### src/rtl/fetch_sequencer.sv
// Instruction-fetch sequencer: owns the PC, drives the imem req/ack handshake and
// feeds decode through a valid-qualified output register with a one-entry skid buffer.
// Optional: define FETCH_PERF_EN to add the perf_fetched / perf_flushed counters.
module fetch_sequencer #(
  parameter int unsigned     PC_W     = 32,
  parameter logic [PC_W-1:0] RESET_PC = '0
) (
  input  logic            clk,
  input  logic            rst,
  input  logic            branch_taken,
  input  logic [PC_W-1:0] branch_target,
  input  logic            stall,
  output logic            imem_req,
  output logic [PC_W-1:0] imem_addr,
  input  logic            imem_ack,
  input  logic [PC_W-1:0] imem_rdata,
  output logic            if_valid,
  output logic [PC_W-1:0] if_instr,
  output logic [PC_W-1:0] if_pc,
  output logic [PC_W-1:0] if_pc_pl4,
  output logic            fetch_fault
`ifdef FETCH_PERF_EN
  ,
  output logic [31:0]     perf_fetched,
  output logic [31:0]     perf_flushed
`endif
);

  localparam logic [PC_W-1:0] PC_STEP = PC_W'(4);

  typedef enum logic [2:0] {
    S_RESET,
    S_FETCH,
    S_HOLD,
    S_GAP,
    S_FAULT
  } state_t;

  state_t          state;
  logic [PC_W-1:0] req_addr;
  logic            drop;
  logic            pend_fault;
  logic [PC_W-1:0] pend_target;
  logic            skid_valid;
  logic [PC_W-1:0] skid_instr;
  logic [PC_W-1:0] skid_pc;

  logic out_free;
  logic consume;
  logic br_aligned;
  logic load_fetch;
  logic load_skid;
  logic flush_evt;

  assign imem_addr = req_addr;

  // Output register can take a new word when empty or being consumed this cycle.
  always_comb begin
    out_free   = !if_valid || !stall;
    consume    = if_valid && !stall;
    br_aligned = (branch_target[1:0] == 2'b00);
    load_fetch = (state == S_FETCH) && imem_ack && !branch_taken && !drop && out_free;
    load_skid  = (state == S_HOLD) && !branch_taken && out_free;
    flush_evt  = ((state == S_FETCH) && imem_ack && (branch_taken || drop)) ||
                 ((state == S_HOLD) && branch_taken && skid_valid);
  end

  always_ff @(posedge clk) begin
    if (rst) begin
      state       <= S_RESET;
      req_addr    <= '0;
      imem_req    <= 1'b0;
      drop        <= 1'b0;
      pend_fault  <= 1'b0;
      pend_target <= '0;
      skid_valid  <= 1'b0;
      skid_instr  <= '0;
      skid_pc     <= '0;
      if_valid    <= 1'b0;
      if_instr    <= '0;
      if_pc       <= '0;
      if_pc_pl4   <= PC_STEP;
      fetch_fault <= 1'b0;
    end else begin
      case (state)
        S_RESET: begin
          state    <= S_FETCH;
          imem_req <= 1'b1;
          req_addr <= RESET_PC;
        end

        S_FETCH: begin
          if (branch_taken) begin
            if_valid   <= 1'b0;
            skid_valid <= 1'b0;
            if (imem_ack) begin
              drop       <= 1'b0;
              pend_fault <= 1'b0;
              if (br_aligned) begin
                req_addr <= branch_target;
              end else begin
                state       <= S_FAULT;
                imem_req    <= 1'b0;
                fetch_fault <= 1'b1;
              end
            end else begin
              // Address must stay stable until the ack, so park the redirect.
              drop        <= 1'b1;
              pend_target <= branch_target;
              pend_fault  <= !br_aligned;
            end
          end else if (imem_ack && drop) begin
            drop       <= 1'b0;
            pend_fault <= 1'b0;
            imem_req   <= 1'b0;
            if (pend_fault) begin
              state       <= S_FAULT;
              fetch_fault <= 1'b1;
              if_valid    <= 1'b0;
            end else begin
              state    <= S_GAP;
              req_addr <= pend_target;
              if (consume) if_valid <= 1'b0;
            end
          end else if (load_fetch) begin
            if_valid  <= 1'b1;
            if_instr  <= imem_rdata;
            if_pc     <= req_addr;
            if_pc_pl4 <= req_addr + PC_STEP;
            req_addr  <= req_addr + PC_STEP;
          end else if (imem_ack) begin
            skid_valid <= 1'b1;
            skid_instr <= imem_rdata;
            skid_pc    <= req_addr;
            state      <= S_HOLD;
            imem_req   <= 1'b0;
          end else if (consume) begin
            if_valid <= 1'b0;
          end
        end

        S_HOLD: begin
          if (branch_taken) begin
            if_valid   <= 1'b0;
            skid_valid <= 1'b0;
            if (br_aligned) begin
              req_addr <= branch_target;
              state    <= S_FETCH;
              imem_req <= 1'b1;
            end else begin
              state       <= S_FAULT;
              fetch_fault <= 1'b1;
            end
          end else if (load_skid) begin
            if_valid   <= 1'b1;
            if_instr   <= skid_instr;
            if_pc      <= skid_pc;
            if_pc_pl4  <= skid_pc + PC_STEP;
            req_addr   <= skid_pc + PC_STEP;
            skid_valid <= 1'b0;
            state      <= S_FETCH;
            imem_req   <= 1'b1;
          end
        end

        S_GAP: begin
          if (branch_taken) begin
            if_valid   <= 1'b0;
            skid_valid <= 1'b0;
            if (br_aligned) begin
              req_addr <= branch_target;
              state    <= S_FETCH;
              imem_req <= 1'b1;
            end else begin
              state       <= S_FAULT;
              fetch_fault <= 1'b1;
            end
          end else begin
            state    <= S_FETCH;
            imem_req <= 1'b1;
            if (consume) if_valid <= 1'b0;
          end
        end

        S_FAULT: begin
          imem_req <= 1'b0;
          if_valid <= 1'b0;
        end

        default: begin
          state    <= S_RESET;
          imem_req <= 1'b0;
        end
      endcase
    end
  end

`ifdef FETCH_PERF_EN
  // Event counters; free-running and wrapping.
  always_ff @(posedge clk) begin
    if (rst) begin
      perf_fetched <= '0;
      perf_flushed <= '0;
    end else begin
      if (load_fetch || load_skid) perf_fetched <= perf_fetched + 32'd1;
      if (flush_evt) perf_flushed <= perf_flushed + 32'd1;
    end
  end
`else
  logic unused_flush;
  assign unused_flush = flush_evt;
`endif

endmodule

### config.mk
export PLATFORM = asap7
export DESIGN_NAME = fetch_sequencer
export DESIGN_NICKNAME = d
export VERILOG_FILES = /design/src/rtl/fetch_sequencer.sv
export SDC_FILE = /design/constraint.sdc
export NUM_CORES = 1
export LEC_CHECK = 0
export BUFFER_PORTS_ARGS = -buffer_cell BUFx2_ASAP7_75t_R
export CORE_MARGIN = 1.2
export CORE_UTILIZATION = 56
export CORNER = WC
export DETAILED_ROUTE_END_ITERATION = 8
export PLACE_DENSITY = 0.9
export SLEW_MARGIN = 5
export SYNTH_ARGS = -nofsm -noshare
export SYNTH_HDL_FRONTEND = slang
export SYNTH_SLANG_ARGS = --single-unit
### constraint.sdc
# times in ps, capacitances in fF
create_clock -name clk -period 760 [get_ports clk]
set_clock_uncertainty 20 [all_clocks]
set_input_delay 152 -clock clk [delete_from_list [all_inputs] [get_ports clk]]
set_output_delay 152 -clock clk [all_outputs]
set_load 3 [all_outputs]
**Word level (Yosys, flattened, before mapping)**

Cells that the tools add are included.

- Flip-flop bits (word level): 232
- Input bits: 69
- Output and inout port bits: 131
- Logic and storage cells: 142

- Add/subtract/negate cells: 2
- Eq/ne operators: 21
- Mux-type cells: 70
- Bitwise gates (word level): 5
- Reduce and logical (&&, ||, !) cells: 31

Operators with widths:

| cell | number |
|---|---|
| 32-bit 2-to-1 mux | 22 |
| 32-bit case mux with 2 select lines | 3 |
| 32-bit case mux with 4 select lines | 1 |
| 32-bit by 3-bit adder with 32-bit output (second input constant) | 2 |
| 3-bit 2-to-1 mux | 11 |
| 1-bit 2-to-1 mux | 29 |
| 6-bit AND reduction | 3 |
| 3-bit case mux with 5 select lines | 1 |
| 5-bit AND reduction | 3 |
| 2-bit != test (second input constant) | 6 |
| 3-bit != test (second input constant) | 4 |
| 1-bit logical AND | 8 |
| 4-bit by 3-bit != test with 1-bit output (second input constant) | 2 |
| 1-bit case mux with 4 select lines | 2 |
| 4-bit nonzero test | 2 |
| 3-bit by 2-bit equality test with 1-bit output (second input constant) | 2 |
| 3-bit by 2-bit != test with 1-bit output (second input constant) | 2 |
| 3-bit AND reduction | 2 |
| 2-bit nonzero test | 3 |
| 1-bit logical NOT | 5 |
| 5-bit by 4-bit != test with 1-bit output (second input constant) | 1 |
| 1-bit NOT | 5 |
| 4-bit != test (second input constant) | 1 |
| 3-bit by 1-bit equality test with 1-bit output (second input constant) | 1 |
| 8 further kinds | 8 |

**Logic depth before layout (Yosys ltp)**

Gate-level depths: netlist of run 1.

- Word-level depth: 9
- Mapped depth: 11
- Gate-level depth less buffers: 6

**Worst setup path before layout of run 1**

No wires, ideal clock.

- Kind: input-to-reg
- Start: input branch_taken
- End: register req_addr[24], in the netlist imem_addr[24]
- Library setup time: 28.8 ps
- Arrival: 544.9 ps
- Required time: 711.2 ps
- Path slack: 166.4 ps
- Stages on the path: 10
- Buffers on the path: 4
- Cells stage by stage: INVx1 BUFx2 AND4x1 BUFx2 OA211x2 OR3x1 BUFx6f BUFx2 AO211x2 OA31x2

- Word-level cells in the longest chain between the ends: 6
- Elaborated cells between the ends (all ways): 15
- Classes of those cells: eq/ne: 5; mux: 3; reduce/logical: 7

RTL lines:

| element | RTL line | source |
|---|---|---|
| start, declared | 10 | `input logic branch_taken,` |
| 1-bit logical NOT | 62, 63 |  |
| 1-bit logical AND (3 in series) | 62 | `load_fetch = (state == S_FETCH) && imem_ack && !branch_taken && !drop && out_free;` |
| 4-bit by 3-bit != test with 1-bit output (no source line) | n/a |  |
| 6-bit AND reduction (no source line) | n/a |  |
| end signal, assigned | 100 | `req_addr <= branch_target;` |
| end signal, assigned | 122 | `req_addr <= pend_target;` |
| end signal, assigned | 130 | `req_addr <= req_addr + PC_STEP;` |
| end, declared | 40 | `logic [PC_W-1:0] req_addr;` |

Several ways; a longest one is shown, not always the timed one.
A chain may end at the register's enable or synchronous reset.

**Worst setup path after layout of run 1**

- Start: register state[2]
- End: register if_instr[16]

- Word-level cells in the longest chain between the ends: 7
- Elaborated cells between the ends (all ways): 16
- Classes of those cells: eq/ne: 7; mux: 1; reduce/logical: 8

RTL lines:

| element | RTL line | source |
|---|---|---|
| start, declared | 39 | `state_t state;` |
| start signal, assigned | 70 | `state <= S_RESET;` |
| start signal, assigned | 87 | `state <= S_FETCH;` |
| start signal, assigned | 102 | `state <= S_FAULT;` |
| 3-bit by 1-bit equality test with 1-bit output | 62, 85 |  |
| 1-bit logical AND | n/a |  |
| 1-bit logical AND (3 in series) | 62 |  |
| 2-bit != test (no source line) | n/a |  |
| 6-bit AND reduction (no source line) | n/a |  |
| end signal, assigned | 127 | `if_instr <= imem_rdata;` |
| end signal, assigned | 156 | `if_instr <= skid_instr;` |
| end, declared | 18 | `output logic [PC_W-1:0] if_instr,` |

Several ways; a longest one is shown, not always the timed one.

==> results of run 1 <==
[cell type report]
class,instances,area share (%)
Multi-Input combinational cell,991,50.5
Sequential cell,230,32.2
Inverter,169,3.57
Tap cell,138,1.93
Timing Repair Buffer,230,8.44
Clock buffer,51,3.37
[cell families (layout without fill, tap and decap cells)]
family | after synthesis | after routing | share of synthesized area, %
xor gates and xnor gates | 26 | 26 | 2.11
buffers and inverters | 416 | 450 | 13.2
DFF | 230 | 230 | 33.8
AOI/OAI and AO/OA | 480 | 480 | 28.8
and+or+nand+nor | 485 | 485 | 22.0
[cell usage in the layout, fill, tap and decap left out, types with 13 or more instances in the layout]
cell type / n
AND2x2: 101
AND3x1: 30
AO21x1: 51
AO221x1: 19
AO32x1: 13
AOI21x1: 13
BUFx2: 223
BUFx8: 26
DFFHQNx1: 230
INVx1: 167
NAND2x1: 185
NOR2x1: 31
OA211x2: 204
OA21x2: 105
OAI21x1: 16
OR2x2: 18
OR3x1: 68
OR4x1: 21
XNOR2x2: 20
[metal layers]
| metal | track usage [%] | up-vias | routed length (µm) |
|---|---|---|---|
| M1 | - | 5575 | - |
| M2 | 28.2 | 7857 | 1580 |
| M3 | 23.1 | 1315 | 2120 |
| M4 | 3.86 | 187 | 761 |
| M5 | 2.60 | 2 | 147 |
| M6 | 0 | 0 | 0 |
| M7 | 0 | - | 0 |
[cells in the mapped netlist (20+ instances only)]
cell type / count
OA211x2: 204
OA21x2: 105
BUFx2: 227
AND2x2: 101
XNOR2x2: 20
AO21x1: 53
DFFHQNx1: 230
OR4x1: 21
NOR2x1: 31
INVx1: 168
AND3x1: 30
OR3x1: 68
NAND2x1: 185
[how the worst max path moves through the flow]
| stage | start | to | slack, ps | depth (start not counted) |
|---|---|---|---|---|
| final | state[2] | if_instr[16] | 101 | 7 |
| after global routing | state[2] | if_instr[16] | 94 | 7 |
| after CTS | state[2] | if_pc[4] | 125 | 7 |
| after detailed placement | imem_ack | if_instr[28] | 90 | 8 |
| after global placement | imem_ack | if_pc[4] | 95 | 8 |
| after floorplan | branch_taken | imem_addr[24] | 166 | 10 |
[where the power goes]
group          total [mW]  internal, mW  leakage (nW)  switching [mW]
Combinational       0.278         0.123          2220           0.153
Clock               0.231         0.130           125           0.101
Sequential          0.361         0.335           589          0.0257
[sequential cells by signal, summed over array words and instances, names as in the netlist]
signal       flops
if_instr        32
if_pc           32
imem_addr       32
pend_target     32
skid_instr      32
skid_pc         32
if_pc_pl4       30
state            3
drop             1
fetch_fault      1
if_valid         1
imem_req         1
pend_fault       1
[critical path: cells and delay by family (launching register included)]
family	cells	cell delay (ps)
compound gates	3	171
buf+inv	2	127
flops	1	127
simple gates	2	162
==> metrics.txt, run 1 <==
status=finished, final reports clean; Hold/Removal Path Class=primary input to flop; hold-critical path depth=3; port buffer count=199; htree depth=1; diode count=0; Tcrit/Tclk final=86.8%; DR vias=14900; post-route ant nets=0; final worst path period need=659 ps; clk slew on worst S/H paths=26 ps; Leakage=2930 nW; WP data required=867 ps; R2R cell count=7; placed cell count=1758; Max Cap Viol=0; max_slew headroom=26.7%; GRT overflow=0; Max clock buf depth=3; area used by multi-input combinational logic=105 µm²; Mapped Cells=1637; Clk Latency, worst-skew pair=153 ps; # clock sinks=230; Reg-to-Reg Start=state[2]; Startpoint Class=flop; TritonRoute pass-1 iters=4; area share of the largest cell type after synthesis=33.8%; Synth Area per Inst=0.121 µm²; worst path arrival time=767 ps; Post-CTS Resized=0; hold_buf cts=0; reg2reg end=if_instr[16]; placed cell area=201 µm²; peak supply drop=1.43 mV; GR Util All Layers=11.8%; GPL Wtd Cong=0.610; Crit-path slowest cell=DFFHQNx1; final hold slack=23.5 ps; sequential cell area=67.1 µm²; CP Max Fanout=43; hold path start=branch_target[5]; final instance area=208 µm²; YS warnings=1; vias per std cell=8.26; routed wire length=4610 µm; core area=349 µm²; register bit total from synthesis=230; Worst Slack Setup Final=101 ps; largest net degree at the start of global routing=67; clk root buf=BUFx4; power per cell area=4180 nW/µm²; max-slew violation count=0; max incr delay on CP=127 ps; Mapped Nets=1706; worst hold endpoint=imem_addr[5]; share of post-route cells with drive strength above 1=46.0%; Worst Tran Pin Value=235 ps; Site Rows=69; Synth area leaders=DFFHQNx1, OA211x2, BUFx2, NAND2x1, OA21x2; P&R area growth vs syn=4.96%; DR DRC count=0; Async SR Flop Fraction=0%; Fill cells=1675; Die Footprint=451 µm²; final non-filler cell total=1809; fmax=1.52 GHz; R2R setup slack=101 ps; CP endpoint kind=flop; Post-Place Worst Slack=90.1 ps; drt first-iter violations=375; Setup TNS=0 ps; total power=0.871 mW; Yosys cell types=44; Layout Nets=1719; CTS tree=built; die height=21.2 µm; Yosys top cell by area=DFFHQNx1; post-route core utilization=59.7%; crit path cell chain=INVx2, OR5x1, NOR2x1, AO21x2, BUFx6f, OA211x2, OA21x2; drt wl/cell=2.55 µm; RSZ-0062 raised after global routing=false; post-synthesis cell area=199 µm²; die width=21.2 µm; initial core utilization=56.9%; vias in the first global route=13100; dpl hpwl=3400 µm; total setup buffers inserted after CTS=0; critical path class=flop to flop; Fin. Hold Viols=0; post-synthesis sequential area ratio=33.8%; first-pass GRT wire length=7040 µm; Final setup viols=0; CTS buffer count=28; Main synth FF type=DFFHQNx1; IO Pins=200
(Power assumes the default switching activity.)
==> run 2, diff against run 1 <==
ABC_AREA = 0   (was default)
PLACE_DENSITY = 0.79   (was 0.9)
==> run 2 against run 1 <==
Compared with the run above: global-route usage shrank 0.12 points; worst setup slack gained 15 ps; combinational power is essentially flat; first-iteration DRC count grew 6.7%; critical path type unchanged; via count shrank 1.9%; sequential share of layout area grew 0.097 points; cell count shrank 0.28%; design area shrank 0.30%; clock power shrank 4%; fmax grew 2.4%.
==> metrics.txt, run 2 (synthesis results as in run 1) <==
final non-filler cell total=1804 (was 1809); placed cell count=1757 (was 1758); M2 WL=1740 µm (was 1580 µm); Leakage=2920 nW (was 2930 nW); M3 WL=2090 µm (was 2120 µm); Die Footprint=451 µm² (unchanged); critical path class=flop to flop (unchanged); CTS buffer count=29 (was 28); htree depth=1 (unchanged); post-route ant nets=0 (unchanged); Max clock buf depth=3 (unchanged); hold path start=branch_target[5] (unchanged); max_slew headroom=20.9% (was 26.7%); hold_buf cts=0 (unchanged); Cell Int Power=0.581 mW (was 0.589 mW); Fin. Hold Viols=0 (unchanged); R2R setup slack=116 ps (was 101 ps); drt first-iter violations=400 (was 375); # clock sinks=230 (unchanged); Post-Place Worst Slack=79.5 ps (was 90.1 ps); Worst Tran Pin Value=253 ps (was 235 ps); register share of total power=42.0% (was 41.5%); status=finished, final reports clean (unchanged); Startpoint Class=flop (unchanged); Site Rows=69 (unchanged); WP data required=850 ps (was 867 ps); total setup buffers inserted after CTS=0 (unchanged); CP Max Fanout=20 (was 43); DR vias=14700 (was 14900); GR Util All Layers=11.7% (was 11.8%); most frequent cells in the layout=DFFHQNx1, BUFx2, OA211x2 (unchanged); Max Cap Viol=0 (unchanged); Setup TNS=0 ps (unchanged); most common cell after layout, fill and taps aside=DFFHQNx1 (unchanged); die height=21.2 µm (unchanged); IO Pins=200 (unchanged); final worst path period need=644 ps (was 659 ps); Layout Nets=1719 (unchanged); Fill cells=1875 (was 1675); largest net degree at the start of global routing=81 (was 67); hold-critical path depth=3 (unchanged); CP endpoint kind=flop (unchanged); Final setup viols=0 (unchanged); fmax=1.55 GHz (was 1.52 GHz); clk slew on worst S/H paths=23 ps (was 26 ps); R2R cell count=6 (was 7); P&R area growth vs syn=4.65% (was 4.96%); drt wl/cell=2.55 µm (about the same); Gate power share=32.3% (was 32.0%); vias per std cell=8.13 (was 8.26); power per cell area=4140 nW/µm² (was 4180 nW/µm²); RSZ-0062 raised after global routing=false (unchanged); GPL Wtd Cong=0.618 (was 0.610); DR DRC count=0 (unchanged); Net Sw Frac=32.1% (about the same); die width=21.2 µm (unchanged); worst path arrival time=734 ps (was 767 ps); WL M4=627 µm (was 761 µm); peak supply drop=1.20 mV (was 1.43 mV); initial core utilization=56.9% (unchanged); Worst Slack Setup Final=116 ps (was 101 ps); Critical Path Start=state[0] (was state[2]); vias in the first global route=12800 (was 13100); Sw Pwr=0.277 mW (was 0.279 mW); Clk Latency, worst-skew pair=149 ps (was 153 ps); dpl hpwl=3380 µm (was 3400 µm); port buffer count=199 (unchanged); Hold/Removal Path Class=primary input to flop (unchanged); routed wire length=4590 µm (was 4610 µm); core area=349 µm² (unchanged); TritonRoute pass-1 iters=4 (unchanged); Clk pwr share=25.7% (was 26.6%); first-pass GRT wire length=6960 µm (was 7040 µm); diode count=0 (unchanged); Post-CTS Resized=0 (unchanged); clk root buf=BUFx4 (unchanged); Tcrit/Tclk final=84.8% (was 86.8%); reg2reg end=imem_addr[14] (was if_instr[16]); Reg-to-Reg Start=state[0] (was state[2]); max-slew violation count=0 (unchanged); worst hold endpoint=imem_addr[5] (unchanged); GRT overflow=0 (unchanged); share of post-route cells with drive strength above 1=45.8% (was 46.0%); CTS tree=built (unchanged)
-- run 2: per-layer routing --
layer  global-route usage, %  up-vias  part of all wire, %
M4                      3.21      149                   14
M5                      2.27        0                  2.8
M6                         0        0                    0
M2                      29.1     7773                   38
M1                         -     5569                    -
M3                      22.6     1168                   46
M7                         0        -                    0
-- run 2: worst max-delay path by stage --
| stage | slack (ps) | endpoint | depth (start not counted) |
|---|---|---|---|
| finish | 116 | imem_addr[14] | 6 |
| global route | 98 | imem_addr[14] | 6 |
| CTS | 127 | imem_addr[14] | 6 |
| detailed placement | 79 | if_pc_pl4[19] | 8 |
| global placement | 87 | if_pc_pl4[19] | 8 |
| floorplan | 166 | imem_addr[24] | 10 |
-- run 2: power by group through the flow --
stage               clock network [mW]  logic [mW]  registers [mW]
finish                           0.222       0.278           0.361
global route                     0.232       0.290           0.363
CTS                              0.222       0.277           0.361
detailed placement                   0       0.276           0.371
global placement                     0       0.274           0.370
floorplan                            0       0.240           0.364
-- run 2: final cells by class --
class	instances	area (µm²)	share of cell area [%]
multi-input cells	991	105	50.7
well taps	138	4.02	1.94
flip-flops and latches	230	67.1	32.3
repair buffers	229	17.4	8.36
clock buffers	46	6.53	3.14
inverters	169	7.45	3.59
clock inverters	1	0.0729	0.0351
-- run 2: critical path: stages (launching register included) --
cell,delay [ps]
DFFHQNx1,130
INVx1,70
AND5x1,96
AO221x1,70
NOR3x1,92
OA211x2,102
AOI211x1,23
-- run 2: per-stage QoR --
stage	hold WS [ps]	power, mW	area (µm²)	util (%)
6_report	32.5	0.861	208	59.5
5_1_grt	23.3	0.885	208	59.5
4_1_cts	27.1	0.859	208	59.5
3_5_place_dp	63.5	0.647	201	57.6
3_3_place_gp	62.9	0.644	201	57.6
2_1_floorplan	56.3	0.604	199	-
==> run 3, diff against run 2 <==
ABC_AREA = 1   (was 0)
CORE_UTILIZATION = 54   (was 56)
clock period = 530 ps   (was 760 ps; I/O delays follow)
==> run 3 against run 2 <==
Compared with the run above: clock power increased by 48%; combinational power increased by 150%; critical path depth increased by 3; design area increased by 12%; first-iteration DRC count decreased by 44%; largest cell class unchanged; largest power group is now combinational logic.
==> metrics.txt, run 3 <==
vias in the first global route=14100 (was 12800); drt first-iter violations=223 (was 400); crit-path leading delay family=buffers and inverters (was compound AO/OA/AOI/OAI gates); clk root buf=BUFx4 (unchanged); max_slew headroom=42.3% (was 20.9%); Net Sw Frac=36.8% (was 32.1%); Leakage=3140 nW (was 2920 nW); worst path arrival time=641 ps (was 734 ps); die height=22.0 µm (was 21.2 µm); peak supply drop=2.49 mV (was 1.20 mV); status=finished, final reports clean (unchanged); clk slew on worst S/H paths=24 ps (was 23 ps); Synth Area per Inst=0.117 µm² (was 0.121 µm²); Crit-path slowest cell=DFFHQNx1 (unchanged); max-slew violation count=0 (unchanged); Final setup viols=0 (unchanged); placed cell count=1986 (was 1757); Startpoint Class=flop (unchanged); RSZ-0062 raised after global routing=false (unchanged); post-route ant nets=0 (unchanged); Main synth FF type=DFFHQNx1 (unchanged); Clk pwr share=20.4% (was 25.7%); WP buf/inv=3 (was 1); area share of the largest cell type after synthesis=32.4% (was 33.8%); Synth area leaders=DFFHQNx1, NAND2x1, OA21x2, NOR2x1, AO21x1 (was DFFHQNx1, OA211x2, BUFx2, NAND2x1, OA21x2); most common cell in the synthesized netlist=DFFHQNx1 (unchanged); Layout Nets=2034 (was 1719); core area=374 µm² (was 349 µm²); CP Max Fanout=9 (was 20); DR DRC count=0 (unchanged); Mapped Cells=1763 (was 1637); critical path class=flop to flop (unchanged); first-pass GRT wire length=7510 µm (was 6960 µm); CTS buffer count=29 (unchanged); Fin. Hold Viols=0 (unchanged); GRT overflow=0 (unchanged); CTS tree=built (unchanged); GPL Wtd Cong=0.592 (was 0.618); most frequent cells in the layout=BUFx2, DFFHQNx1, NAND2x1 (was DFFHQNx1, BUFx2, OA211x2); power per cell area=6970 nW/µm² (was 4140 nW/µm²); Synth top cells by count=DFFHQNx1, NAND2x1, INVx1 (was DFFHQNx1, BUFx2, OA211x2); diode count=0 (unchanged); share of post-route cells with drive strength above 1=39.0% (was 45.8%); die width=22.0 µm (was 21.2 µm); Cell Int Power=1.02 mW (was 0.581 mW); initial core utilization=55.4% (was 56.9%); final worst path period need=514 ps (was 644 ps); routed wire length=4900 µm (was 4590 µm); YS warnings=1 (unchanged); Clk Latency, worst-skew pair=154 ps (was 149 ps); htree depth=1 (unchanged); Yosys top cell by area=DFFHQNx1 (unchanged); Tcrit/Tclk final=97.0% (was 84.8%); Gate power share=42.3% (was 32.3%); vias per std cell=7.39 (was 8.13); area used by multi-input combinational logic=115 µm² (was 105 µm²); Die Footprint=483 µm² (was 451 µm²); register share of total power=37.3% (was 42.0%); most common cell after layout, fill and taps aside=BUFx2 (was DFFHQNx1); fmax=1.94 GHz (was 1.55 GHz); post-synthesis cell area=207 µm² (was 199 µm²); Sw Pwr=0.595 mW (was 0.277 mW); Max clock buf depth=3 (unchanged); Mapped Nets=1832 (was 1706); largest net degree at the start of global routing=62 (was 81); Fill cells=1948 (was 1875); GR Util All Layers=12.0% (was 11.7%); DR vias=15700 (was 14700); # clock sinks=230 (unchanged); max incr delay on CP=109 ps (was 130 ps); Site Rows=71 (was 69); Max Cap Viol=0 (unchanged); Worst Tran Pin Value=185 ps (was 253 ps); Yosys cell types=34 (was 44); IO Pins=200 (unchanged); P&R area growth vs syn=12.1% (was 4.65%); WP data required=656 ps (was 850 ps); register bit total from synthesis=230 (unchanged); TritonRoute pass-1 iters=4 (unchanged); sequential cell area=67.1 µm² (unchanged); port buffer count=199 (unchanged); final non-filler cell total=2126 (was 1804); post-synthesis sequential area ratio=32.4% (was 33.8%); CP endpoint kind=flop (unchanged); dpl hpwl=3750 µm (was 3380 µm); Setup TNS=0 ps (unchanged); Hold/Removal Path Class=primary input to flop (unchanged); Async SR Flop Fraction=0% (unchanged); crit path cell chain=INVx1, NAND2x1, NOR2x1, OAI21x1, BUFx2, INVx1, AO22x1, AOI21x1, AOI21x1 (was INVx1, AND5x1, AO221x1, NOR3x1, OA211x2, AOI211x1); drt wl/cell=2.30 µm (was 2.55 µm)
-- run 3: power by group through the flow --
stage | Clock, mW | Sequential (mW) | Combinational, mW
5_1_grt | 0.345 | 0.607 | 0.718
2_1_floorplan | 0 | 0.603 | 0.553
3_3_place_gp | 0 | 0.618 | 0.662
3_5_place_dp | 0 | 0.618 | 0.668
4_1_cts | 0.331 | 0.603 | 0.679
6_report | 0.329 | 0.603 | 0.684
-- run 3: logic make-up (layout without fill, tap and decap cells) --
family / count (synthesis) / after routing / synth area share (%)
flip-flops: 230 / 230 / 32.4
AND/OR/NAND/NOR: 506 / 506 / 23.6
AO/OA/AOI/OAI: 595 / 595 / 30.5
XOR/XNOR: 20 / 20 / 1.55
buffers and inverters: 412 / 633 / 12.0
-- run 3: layout make-up --
class,instances,area share [%]
clock inverters,1,0.0314
multi-input cells,1121,49.6
inverters,207,4.04
flip-flops and latches,230,28.9
repair buffers,376,12.6
well taps,142,1.78
clock buffers,49,2.95
-- run 3: worst register-to-register path: cells and delay by family (launching register included) --
kind | cells | stage delay, ps
simple gates | 2 | 96
compound gates | 4 | 130
flops | 1 | 109
buf+inv | 3 | 151
-- run 3: what timing repair did --
item                                    in CTS  in global routing
endpoints found under the hold margin      108                 22
endpoints found under the setup margin       1                 81
gates resized for setup                      0                  7
hold buffers                                64                 22
setup buffers                                1                  3
gates cloned                                 0                  0
-- run 3: per-layer routing --
layer | vias to the layer above | routed length, µm | GRT usage [%]
M3 | 1066 | 2250 | 23.4
M4 | 153 | 651 | 3.18
M1 | 6091 | - | -
M5 | 0 | 147 | 2.17
M2 | 8396 | 1850 | 29.5
M6 | 0 | 0 | 0
M7 | - | 0 | 0
-- run 3: worst paths after layout --
check / start / endpoint / slack (ps) / cells past startpoint
setup / recovery: state[1] / imem_addr[23] / 16 / 9
hold / removal: branch_target[28] / pend_target[28] / 11 / 3
setup reg to reg: state[1] / imem_addr[23] / 16 / 9
hold reg to reg: if_pc_pl4[2] / if_pc_pl4[2] / 57 / 1
-- run 3: through the flow --
stage                     cell area, µm²  setup slack (ps)  power [mW]  util, %  hold slack (ps)
after global placement               218              7.11        1.28     58.4             56.5
final                                232              15.6        1.62     62.1             11.4
after detailed placement             218              1.26        1.29     58.4             57.3
after CTS                            230              4.90        1.61     61.5             4.13
after global routing                 232             0.584        1.67     62.1           0.0619
after floorplan                      207              24.1        1.16        -             54.5
